--- config.mk ---
export PLATFORM = ihp-sg13g2
export DESIGN_NAME = popcount_accumulator
export DESIGN_NICKNAME = d
export VERILOG_FILES = /design/src/rtl/popcount_accumulator.sv
export SDC_FILE = /design/constraint.sdc
export NUM_CORES = 1
export LEC_CHECK = 0
export BUFFER_PORTS_ARGS = -buffer_cell sg13g2_buf_1
export CAP_MARGIN = 20
export CORE_ASPECT_RATIO = 1.4
export CORE_MARGIN = 20
export CORE_UTILIZATION = 40
export CTS_BUF_LIST = sg13g2_buf_8 sg13g2_buf_16
export CTS_CLUSTER_SIZE = 4
export DETAILED_ROUTE_END_ITERATION = 10
export GPL_TIMING_DRIVEN = 0
export PLACE_DENSITY = 0.59
export RECOVER_POWER = 100
export SETUP_SLACK_MARGIN = 0.2
export SLEW_MARGIN = 15
export SYNTH_ARGS = -nofsm -noshare
export SYNTH_HDL_FRONTEND = slang
export SYNTH_SLANG_ARGS = --single-unit
--- constraint.sdc ---
create_clock -name clk -period 2 [get_ports clk]
set_clock_uncertainty 0.1 [all_clocks]
set_input_delay 0.1 -clock clk [delete_from_list [all_inputs] [get_ports clk]]
set_output_delay 0.1 -clock clk [all_outputs]
set_load 0.1 [all_outputs]
--- src/rtl/popcount_accumulator.sv ---
// Streaming popcount reducer: popcounts each accepted word and emits one total per WORDS-word vector.
// Optional threshold compare (thresh / out_above) is enabled by defining POPCOUNT_ACC_THRESH_EN.

module popcount #(
  parameter int IN_SIZE  = 16,
  parameter int OUT_SIZE = 5
) (
  input  logic [IN_SIZE-1:0]  in_data,
  output logic [OUT_SIZE-1:0] count
);

  // NOTE: combinational outputs get a default before any conditional or loop update so no latch is inferred.
  always_comb begin
    count = '0;
    for (int i = 0; i < IN_SIZE; i++) begin
      count = count + OUT_SIZE'(in_data[i]);
    end
  end

endmodule

module popcount_accumulator #(
  parameter int IN_SIZE  = 16,
  parameter int OUT_SIZE = 5,
  parameter int WORDS    = 4,
  parameter int ACC_SIZE = 7
) (
  input  logic                clk,
  input  logic                rst,
  input  logic                in_valid,
  output logic                in_ready,
  input  logic [IN_SIZE-1:0]  in_data,
  output logic                out_valid,
  input  logic                out_ready,
  output logic [ACC_SIZE-1:0] out_count
`ifdef POPCOUNT_ACC_THRESH_EN
  ,
  input  logic [ACC_SIZE-1:0] thresh,
  output logic                out_above
`endif
);

  localparam logic [1:0] ACCUM  = 2'd0;
  localparam logic [1:0] FLUSH  = 2'd1;
  localparam logic [1:0] OUTPUT = 2'd2;

  localparam int              IDX_W    = (WORDS > 1) ? $clog2(WORDS) : 1;
  localparam logic [IDX_W-1:0] LAST_IDX = IDX_W'(WORDS - 1);

  logic [1:0]          state;
  logic [1:0]          state_next;
  logic [IDX_W-1:0]    idx;
  logic                pc_v;
  logic                pc_last;
  logic [ACC_SIZE-1:0] pc_q;
  logic [ACC_SIZE-1:0] acc;
  logic [ACC_SIZE-1:0] sum;
  logic [ACC_SIZE-1:0] count_q;
  logic [OUT_SIZE-1:0] word_count;
  logic                accept;
  logic                last_word;
`ifdef POPCOUNT_ACC_THRESH_EN
  logic                above_q;
`endif

  popcount #(
    .IN_SIZE  (IN_SIZE),
    .OUT_SIZE (OUT_SIZE)
  ) u_popcount (
    .in_data (in_data),
    .count   (word_count)
  );

  // Handshake outputs are gated by rst so they read idle during the whole reset window.
  assign in_ready  = !rst && ((state == ACCUM) || ((state == OUTPUT) && out_ready));
  assign out_valid = !rst && (state == OUTPUT);
  assign out_count = rst ? '0 : count_q;
`ifdef POPCOUNT_ACC_THRESH_EN
  assign out_above = !rst && above_q;
`endif

  assign accept    = in_valid && in_ready;
  assign last_word = (idx == LAST_IDX);
  assign sum       = acc + pc_q;

  always_comb begin
    state_next = state;
    case (state)
      ACCUM:   if (accept && last_word) state_next = FLUSH;
      FLUSH:   state_next = OUTPUT;
      // With WORDS=1 the word taken on the handoff cycle completes a vector immediately.
      OUTPUT:  if (out_ready) state_next = (accept && last_word) ? FLUSH : ACCUM;
      default: state_next = ACCUM;
    endcase
  end

  // NOTE: all state registers use non-blocking assignments so every update sees pre-edge values.
  always_ff @(posedge clk) begin
    if (rst) begin
      state   <= ACCUM;
      idx     <= '0;
      pc_v    <= 1'b0;
      pc_last <= 1'b0;
      pc_q    <= '0;
      acc     <= '0;
      count_q <= '0;
`ifdef POPCOUNT_ACC_THRESH_EN
      above_q <= 1'b0;
`endif
    end else begin
      state <= state_next;
      pc_v  <= accept;
      if (accept) begin
        pc_q    <= ACC_SIZE'(word_count);
        pc_last <= last_word;
        idx     <= last_word ? '0 : idx + 1'b1;
      end
      if (pc_v) begin
        acc <= pc_last ? '0 : sum;
      end
      if (state == FLUSH) begin
        count_q <= sum;
`ifdef POPCOUNT_ACC_THRESH_EN
        above_q <= (sum >= thresh);
`endif
      end
    end
  end

endmodule

==> impl_metrics.ini, run 1 <==
[setup_path]
worstPathCellList = buf_16 -> xor2_1 -> xnor2_1 -> xnor2_1 -> buf_1 -> buf_1 -> nor4_2 -> nor4_2 -> buf_2 -> or2_1 -> a221oi_1 -> xnor2_1 -> buf_1 -> and4_1 -> nor3_2
crit_start = in_data[2]
cp.arrival_ns = 1.75
cp_max_fo = 3
critPathMaxStageDelay_ns = 0.17
worstPathRequired_ns = 1.93
cp_slowest_cell = nor4_2
crit_path_end_kind = flip-flop
critPathLaunchType = input port
critPathKind = input port to flip-flop
rr_startpoint = acc[1]

[clock_network]
root_buffer = buf_8
cts_max_level = 2
insertion_delay_ns = 0.14
clock_sinks = 25
ctsLongestPathBuffers = 2
clk_transition_reported_paths_ns = 0.03
numCtsBuffers = 5
cts_tree = built
cts-hold-fix-buffers = 0

[global_route]
grt_pass1_vias = 1776
grt_max_degree = 9
grt_overflow = 0
grt_pass1_wl_um = 10200
antenna_found_initial = 0
track_usage = 0.0498

[routing]
drc = 0
wl_um = 6300
first_pass_iters = 4
num_vias = 1828
first_iter_violations = 76
antenna_left = 0
vias_per_cell = 5.31
route.detailed.wl_per_inst_um = 18.3

[logic_synthesis]
syn-cell-area_sq_um = 3510
synth-seq-area-share = 0.349
synth_xor_area_frac = 0.153
synthCells = 255
syn_avg_cell_area_sq_um = 13.8
synthMuxAreaShare = 0
synthSimpleGateAreaFrac = 0.283
synth_cell_types = 31
synth_warnings = 1
synth_compound_area_frac = 0.160
synth_comb_area_leader = simple AND/OR/NAND/NOR gates
ys_seq_elements = 25

[power]
switching_share = 0.253
powerDensity_nw_per_um2 = 339
p_switching_w = 0.000388
p_clk_frac = 0.203
combPwrFrac = 0.329
pwr-share-seq = 0.468
internal_power_w = 0.00115
p_total_w = 0.00154
vdd_drop_max_v = 0.00480
leakagePower_nw = 252

[final_layout]
antenna_cells = 0
fin_nets = 363
syn_to_final_growth_pct = 29.3
design_area_sq_um = 4540
seqCellArea_sq_um = 1220
fill_cells = 513
final_core_util = 0.544
multi_input_area_sq_um = 2160
final_cell_count_no_fill = 344
drive_above_1_share = 0.113

[die]
chipWidth_um = 119
pin_count = 29
tap_cells = 0
initial_core_util = 0.421
die-area_sq_um = 18000
rows = 28
die-height_um = 151
core-area_sq_um = 8330

[placed_design]
dp_cells = 314
dp_hpwl_um = 4810
place_area_sq_um = 3940
gp_congestion = 0.489
io_buffers = 25

[hold_path]
hold_path.class = input port to flip-flop
min_from = rst

[timing]
max_freq_mhz = 547
fin_crit_sh = 0.913
drv_fanout = 0
finalMaxSlewViolations = 0
timing.slew.headroom = 0.832
rsz0062_at_grt = true
period_needed_ns = 1.83
worstMarginPinSlew_ns = 0.422
hold_viol_final = 0
setup_violations = 0

[outcome]
status = finished clean

[flow_run]
drv_cap = 0
## layout make-up
class                           count  area share
Multi-Input combinational cell    203       0.477
Sequential cell                    25       0.270
Timing Repair Buffer               57       0.142
Tie cell                           25      0.0400
Clock buffer                        5      0.0260
Buffer                             12      0.0240
Inverter                           14      0.0168
Clock inverter                      3     0.00360
## cell usage in the layout, fill, tap and decap left out, types with 2 or more instances in the layout
cell type	count
inv_1	17
a22oi_1	7
nand2_1	15
xnor2_1	31
and4_1	3
or2_1	3
nand3_1	4
a21o_1	4
a21oi_2	3
nand2b_1	6
nor2_1	36
a221oi_1	4
buf_1	49
buf_8	10
nor2b_1	10
nor3_2	2
and2_1	6
nor3_1	6
tiehi	25
nand4_1	5
and3_1	3
a21oi_1	20
xor2_1	6
buf_2	11
nor4_2	7
o21ai_1	18
dfrbpq_1	25
buf_16	4
## per-stage QoR
step                      TNS, ns  hold WS, ns  worst slack [ns]
after detailed placement   -0.888        0.186            -0.246
after CTS                       0       0.0809             0.200
after global placement    -0.0172        0.181           -0.0172
final                           0       0.0765             0.173
after global routing            0       0.0902            0.0566
after floorplan                 0        0.151             0.322
## power groups by stage
| stage | logic, W | clock network, W | registers [W] |
|---|---|---|---|
| finish | 0.000506 | 0.000312 | 0.000718 |
| global route | 0.000552 | 0.000338 | 0.000720 |
| CTS | 0.000427 | 0.000322 | 0.000718 |
| detailed placement | 0.000369 | 0 | 0.000725 |
| global placement | 0.000354 | 0 | 0.000724 |
| floorplan | 0.000299 | 0 | 0.000721 |
## path summary, 6_finish.rpt
| path | to | cells past startpoint | slack (ns) |
|---|---|---|---|
| hold reg to reg | count_q[2] | 2 | 0.19 |
| hold / removal | pc_last | 3 | 0.08 |
| setup / recovery | pc_q[3] | 15 | 0.17 |
| setup reg to reg | acc[6] | 11 | 0.38 |
## routing by layer
metal | global-route usage | wire [um]
Metal2 | 0.147 | 3940
Metal5 | 0 | 0
Metal3 | 0.0640 | 2210
Metal4 | 0 | 154
## Yosys cell counts
master    number  area share
dfrbpq_1      25        0.35
nand2b_1       6       0.016
nor2_2         1      0.0031
xnor2_1       31        0.13
nor2_1        36       0.074
inv_1         14       0.022
or3_1          1      0.0036
a21oi_2        1      0.0041
nor3_1         7       0.018
nor4_1         6       0.019
o21ai_1       18       0.047
nor4_2         2       0.012
tiehi          1      0.0021
buf_1          8       0.017
a21oi_1       22       0.057
nand2_2        1      0.0031
a21o_1         4       0.014
buf_2          3      0.0078
nand3_1        4       0.010
and2_1         6       0.016
nor3_2         1      0.0047
xor2_1         6       0.025
and3_1         3       0.011
or2_1          3      0.0078
nor2b_1       10       0.026
nand2_1       15       0.031
a22oi_1        7       0.022
a221oi_1       4       0.017
buf_8          1      0.0067
nand4_1        5       0.016
and4_1         3       0.012
## kinds of logic (layout without fill, tap and decap cells)
kind of cell | after synthesis | after routing
flip-flops | 25 | 25
AO/OA/AOI/OAI | 56 | 56
buffers and inverters | 26 | 91
AND/OR/NAND/NOR | 110 | 110
other | 1 | 25
XOR/XNOR | 37 | 37
## worst max-delay path, delay by kind of cell
family,cells,cell delay (ns)
xor+xnor,4,0.53
simple gates,5,0.53
buf+inv,5,0.44
compound gates,1,0.15
## sequential cells by signal, summed over array words and instances (netlist names)
register and count:
state 2, pc_last 1, count_q 7, acc 7, idx 2, pc_q 5
pc_v 1
## what timing repair did
| item | in CTS | in global routing |
|---|---|---|
| setup endpoints to repair | 4 | 6 |
| cloned | 0 | 0 |
| setup buffers | 10 | 12 |
| pin swaps | 15 | 24 |
| gates resized for setup | 21 | 15 |
No activity file was read; power rests on OpenSTA's default activity.
==> run 2, diff against run 1 <==
- CTS_BUF_LIST: sg13g2_buf_8 sg13g2_buf_16 -> sg13g2_buf_4 sg13g2_buf_8 sg13g2_buf_16
==> impl_metrics.ini, run 2 (synthesis results as in run 1) <==
[final_layout]
final_cell_count_no_fill = 342
drive_above_1_share = 0.0848
layout_commonest_cell = buf_1
final_cell_mix = 51 x buf_1, 36 x nor2_1, 31 x xnor2_1
fin_nets = 361
antenna_cells = 0
design_area_sq_um = 4350
syn_to_final_growth_pct = 23.9
largestRegisters = acc (7), count_q (7), pc_q (5)

[die]
core-area_sq_um = 8330
chipWidth_um = 119
die-height_um = 151
initial_core_util = 0.421
tap_cells = 0
rows = 28
pin_count = 29
die-area_sq_um = 18000

[routing]
antenna_left = 0
first_iter_violations = 73
route.detailed.wl_per_inst_um = 18.3
wl_um = 6260
num_vias = 1814
vias_per_cell = 5.30
drc = 0
first_pass_iters = 6

[timing]
finalMaxSlewViolations = 0
setup_violations = 0
period_needed_ns = 1.83
worstMarginPinSlew_ns = 0.422
rsz0062_at_grt = true
tns_ns = 0
max_freq_mhz = 547
drv_fanout = 0
timing.slew.headroom = 0.832
hold_viol_final = 0
fin_crit_sh = 0.914
holdWs_ns = 0.0207

[hold_path]
hold_path.class = input port to flip-flop
min_from = rst

[clock_network]
cts_tree = built
insertion_delay_ns = 0.20
root_buffer = buf_4
ctsLongestPathBuffers = 2
cts_max_level = 2
clock_sinks = 25
numCtsBuffers = 5
cts-hold-fix-buffers = 0
clk_transition_reported_paths_ns = 0.05

[placed_design]
dp_cells = 314
io_buffers = 25
place_area_sq_um = 3940
gp_congestion = 0.489
dp_hpwl_um = 4810

[power]
vdd_drop_max_v = 0.00786
leakagePower_nw = 258
powerDensity_nw_per_um2 = 321

[setup_path]
cp.arrival_ns = 1.81
crit_path_end_kind = flip-flop
cp_max_fo = 3
critPathMostFrequentCell = xnor2_1
cp_slowest_cell = xnor2_1
critPathKind = input port to flip-flop
rr_startpoint = acc[1]
crit_family = XOR/XNOR gates
crit_buf_inv = 5
critPathMaxStageDelay_ns = 0.17
critPathLaunchType = input port
worstPathCellList = buf_16 -> xor2_1 -> xnor2_1 -> xnor2_1 -> buf_1 -> buf_2 -> nor4_1 -> nor4_1 -> buf_2 -> or2_1 -> a221oi_1 -> xnor2_1 -> buf_1 -> and4_1 -> nor3_2
crit_start = in_data[2]
worstPathRequired_ns = 1.98

[global_route]
track_usage = 0.0495
antenna_found_initial = 0
grt_pass1_vias = 1771
grt_max_degree = 9
grt_overflow = 0
grt_pass1_wl_um = 10100

[outcome]
status = finished clean

[flow_run]
drv_cap = 0
-- run 2: repair_timing --
item / 4_1_cts / 5_1_grt
resized for setup: 7 / 20
gates cloned: 0 / 0
pin swaps: 8 / 17
setup buffers: 8 / 12
endpoints found under the setup margin: 4 / 6
-- run 2: power by group --
| group | internal (W) | total [W] | switching [W] |
|---|---|---|---|
| Clock | 0.0000969 | 0.000207 | 0.000110 |
| Combinational | 0.000228 | 0.000473 | 0.000245 |
| Sequential | 0.000702 | 0.000715 | 0.0000131 |
-- run 2: metal layers --
layer | routed length, um | global-route usage | up-vias
Metal4 | 179 | 0 | 0
Metal5 | 0 | 0 | -
Metal1 | - | - | 1038
Metal2 | 3880 | 0.145 | 750
Metal3 | 2200 | 0.0646 | 26
-- run 2: cell type report --
type                            count  area, sq um
Sequential cell                    25         1220
Inverter                           14         76.2
Buffer                             12          109
Fill cell                         531         3980
Tie cell                           25          181
Timing Repair Buffer               55          559
Clock inverter                      3         16.3
Multi-Input combinational cell    203         2110
Clock buffer                        5         72.6
-- run 2: stage by stage --
stage / setup WS [ns] / util / total power [W]
final: 0.173 / 0.522 / 0.00139
after global routing: 0.0604 / 0.522 / 0.00147
after CTS: 0.211 / 0.496 / 0.00133
after detailed placement: -0.246 / 0.473 / 0.00109
after global placement: -0.0172 / 0.465 / 0.00108
after floorplan: 0.322 / - / 0.00102
-- run 2: tightest hold or removal path: stages --
cell,delay (ns)
buf_1,0.06
buf_1,0.09
a21oi_1,0.04
-- run 2: final timing paths --
| path | end | slack (ns) | cells past startpoint |
|---|---|---|---|
| min reg2reg | count_q[4] | 0.20 | 2 |
| min | pc_last | 0.02 | 3 |
| max | pc_q[3] | 0.17 | 15 |
| max reg2reg | acc[6] | 0.37 | 11 |
==> run 3, diff against run 2 <==
- ABC_AREA: unset -> 1
- PLACE_DENSITY: 0.59 -> 0.6
- clock period: 2 -> 2.06 ns (I/O delays scaled with it)
==> impl_metrics.ini, run 3 <==
[timing]
setup_violations = 0
hold_viol_final = 0
max_freq_mhz = 536
period_needed_ns = 1.87
drv_fanout = 0
worstMarginPinSlew_ns = 0.420
finalMaxSlewViolations = 0
rsz0062_at_grt = true
fin_crit_sh = 0.906
timing.slew.headroom = 0.833
worst_slack_ns = 0.194

[setup_path]
cp_max_fo = 4
critPathKind = input port to flip-flop
crit_path_end_kind = flip-flop
crit_family = simple AND/OR/NAND/NOR gates
cp.arrival_ns = 1.85
critPathMaxStageDelay_ns = 0.15
rr_worst_depth = 13
worstPathRequired_ns = 2.04
cp_slowest_cell = nand3_1
critPathMostFrequentCell = nand3_1
worstPathCellList = buf_16 -> nand2_2 -> nand3_1 -> nand3_1 -> nand3_1 -> buf_1 -> buf_1 -> nand3_1 -> nand3_1 -> buf_4 -> a21oi_2 -> xnor2_1 -> buf_1 -> inv_1 -> a21oi_1 -> xnor2_1 -> inv_4 -> nor3_2 -> nor2b_2 -> buf_1 -> nor2_1
crit_cells = 21
critPathLaunchType = input port
crit_buf_inv = 8

[routing]
dr_wl_metal4_um = 37
antenna_left = 0
first_pass_iters = 4
drc = 0
route.detailed.wl_per_inst_um = 15.1
metal2_length_um = 2850
first_iter_violations = 63
vias_per_cell = 4.56
num_vias = 1383
wl_um = 4580
wl_metal3_um = 1690

[final_layout]
fill_cells = 448
drive_above_1_share = 0.106
seqCellArea_sq_um = 1220
largestRegisters = acc (7), count_q (7), pc_q (5)
fin_nets = 322
antenna_cells = 0
layout_commonest_cell = buf_1
final_cell_count_no_fill = 303
design_area_sq_um = 3710
final_core_util = 0.521
syn_to_final_growth_pct = 25.0
final_cell_mix = 46 x buf_1, 39 x inv_1, 37 x nand2_1
multi_input_area_sq_um = 1540

[clock_network]
cts_tree = built
numCtsBuffers = 5
clock_sinks = 25
insertion_delay_ns = 0.19
ctsLongestPathBuffers = 2
root_buffer = buf_4
clk_transition_reported_paths_ns = 0.05
cts_max_level = 2

[hold_path]
whs_path_depth = 4
hold_path.class = input port to flip-flop

[logic_synthesis]
synth_area_leaders = dfrbpq_1 41%, nand2_1 11%, xor2_1 7.3%, inv_1 6.8%, a21oi_1 4.9%
syn_avg_cell_area_sq_um = 13.4
synth_compound_area_frac = 0.137
synth_warnings = 1
synth_top_cell_by_area = dfrbpq_1
synth_cell_types = 23
ys_seq_elements = 25
yosys_most_used_dff = dfrbpq_1
synthMostInstantiatedCell = nand2_1
synth_commonest_cells = 45 x nand2_1, 37 x inv_1, 25 x dfrbpq_1
synthCells = 221
synth_xor_area_frac = 0.122
synth_comb_area_leader = simple AND/OR/NAND/NOR gates
synthSimpleGateAreaFrac = 0.248
synthMuxAreaShare = 0
synth-seq-area-share = 0.412
syn-cell-area_sq_um = 2970
yosys.area.top_type_share = 0.412

[die]
die-area_sq_um = 16000
chipWidth_um = 113
die-height_um = 142
rows = 26
tap_cells = 0
initial_core_util = 0.417
core-area_sq_um = 7120
pin_count = 29

[placed_design]
place_area_sq_um = 3370
dp_cells = 276
gp_congestion = 0.500
post-place-ws_ns = -0.0349
io_buffers = 28
dp_hpwl_um = 3770

[global_route]
grt_pass1_wl_um = 7820
track_usage = 0.0441
grt_overflow = 0
grt_max_degree = 9
grt_pass1_vias = 1409
antenna_found_initial = 0

[outcome]
status = finished clean

[flow_run]
drv_cap = 0

[power]
leakagePower_nw = 224
vdd_drop_max_v = 0.00276
powerDensity_nw_per_um2 = 330
p_total_w = 0.00123
## run 3: changes by cell type after synthesis, sizes merged, moves of 9 or more
| cell | change |
|---|---|
| xor2 | +9 |
| buf | -10 |
| nand2 | +31 |
| o21ai | -11 |
| inv | +25 |
| nand3 | +10 |
| nor2 | -26 |
| xnor2 | -21 |
## run 3: area by class of cell
cell class	instances	share of cell area
clock inverter	3	0.00440
sequential	25	0.330
timing repair buffer	50	0.119
tie	25	0.0489
clock buffer	5	0.0195
multi-input combinational	154	0.415
inverter	39	0.0596
buffer	2	0.00391
## run 3: cells by family (layout without fill, tap and decap cells)
logic type / Yosys count / in the layout
xor+xnor: 25 / 25
flops: 25 / 25
compound gates: 39 / 39
buf+inv: 41 / 99
simple gates: 90 / 90
other cells: 1 / 25
## run 3: routing by layer
layer / track usage / vias to the layer above / share of wire
Metal1: - / 852 / -
Metal2: 0.127 / 525 / 0.62
Metal3: 0.0586 / 6 / 0.37
Metal4: 0 / 0 / 0.0081
Metal5: 0 / - / 0
## run 3: power breakdown
group | switching [W] | internal (W) | total (W)
Sequential | 0.00000908 | 0.000680 | 0.000689
Clock | 0.000104 | 0.0000941 | 0.000199
Combinational | 0.000172 | 0.000166 | 0.000338
## run 3: final timing paths
path                            endpoint  slack, ns  startpoint
worst max-delay path             pc_q[4]       0.19  in_data[0]
worst min-delay path            state[1]       0.02   out_ready
worst max register to register    acc[6]       0.40     pc_q[1]
worst min register to register  state[0]       0.20      idx[1]
## run 3: what timing repair did
| action | 4_1_cts | 5_1_grt |
|---|---|---|
| pin swaps | 11 | 15 |
| endpoints found under the hold margin | 1 | 0 |
| setup buffers | 11 | 7 |
| hold buffers | 1 | 0 |
| endpoints found under the setup margin | 1 | 5 |
| gates cloned | 0 | 0 |
| resized for setup | 7 | 10 |
## run 3: stage by stage
stage	hold WS, ns	setup TNS (ns)
finish	0.0190	0
global placement	0.164	-0.0127
global route	0.0310	0
CTS	0.0121	0
detailed placement	0.164	-0.0349
floorplan	0.0617	0
## run 3: worst reg2reg max path: cells and delay by family, from the launching register on
kind	cells	stage delay (ns)
AOI/OAI and AO/OA	5	0.46
and+or+nand+nor	5	0.46
xor gates and xnor gates	2	0.26
DFF	1	0.21
buffers and inverters	1	0.05
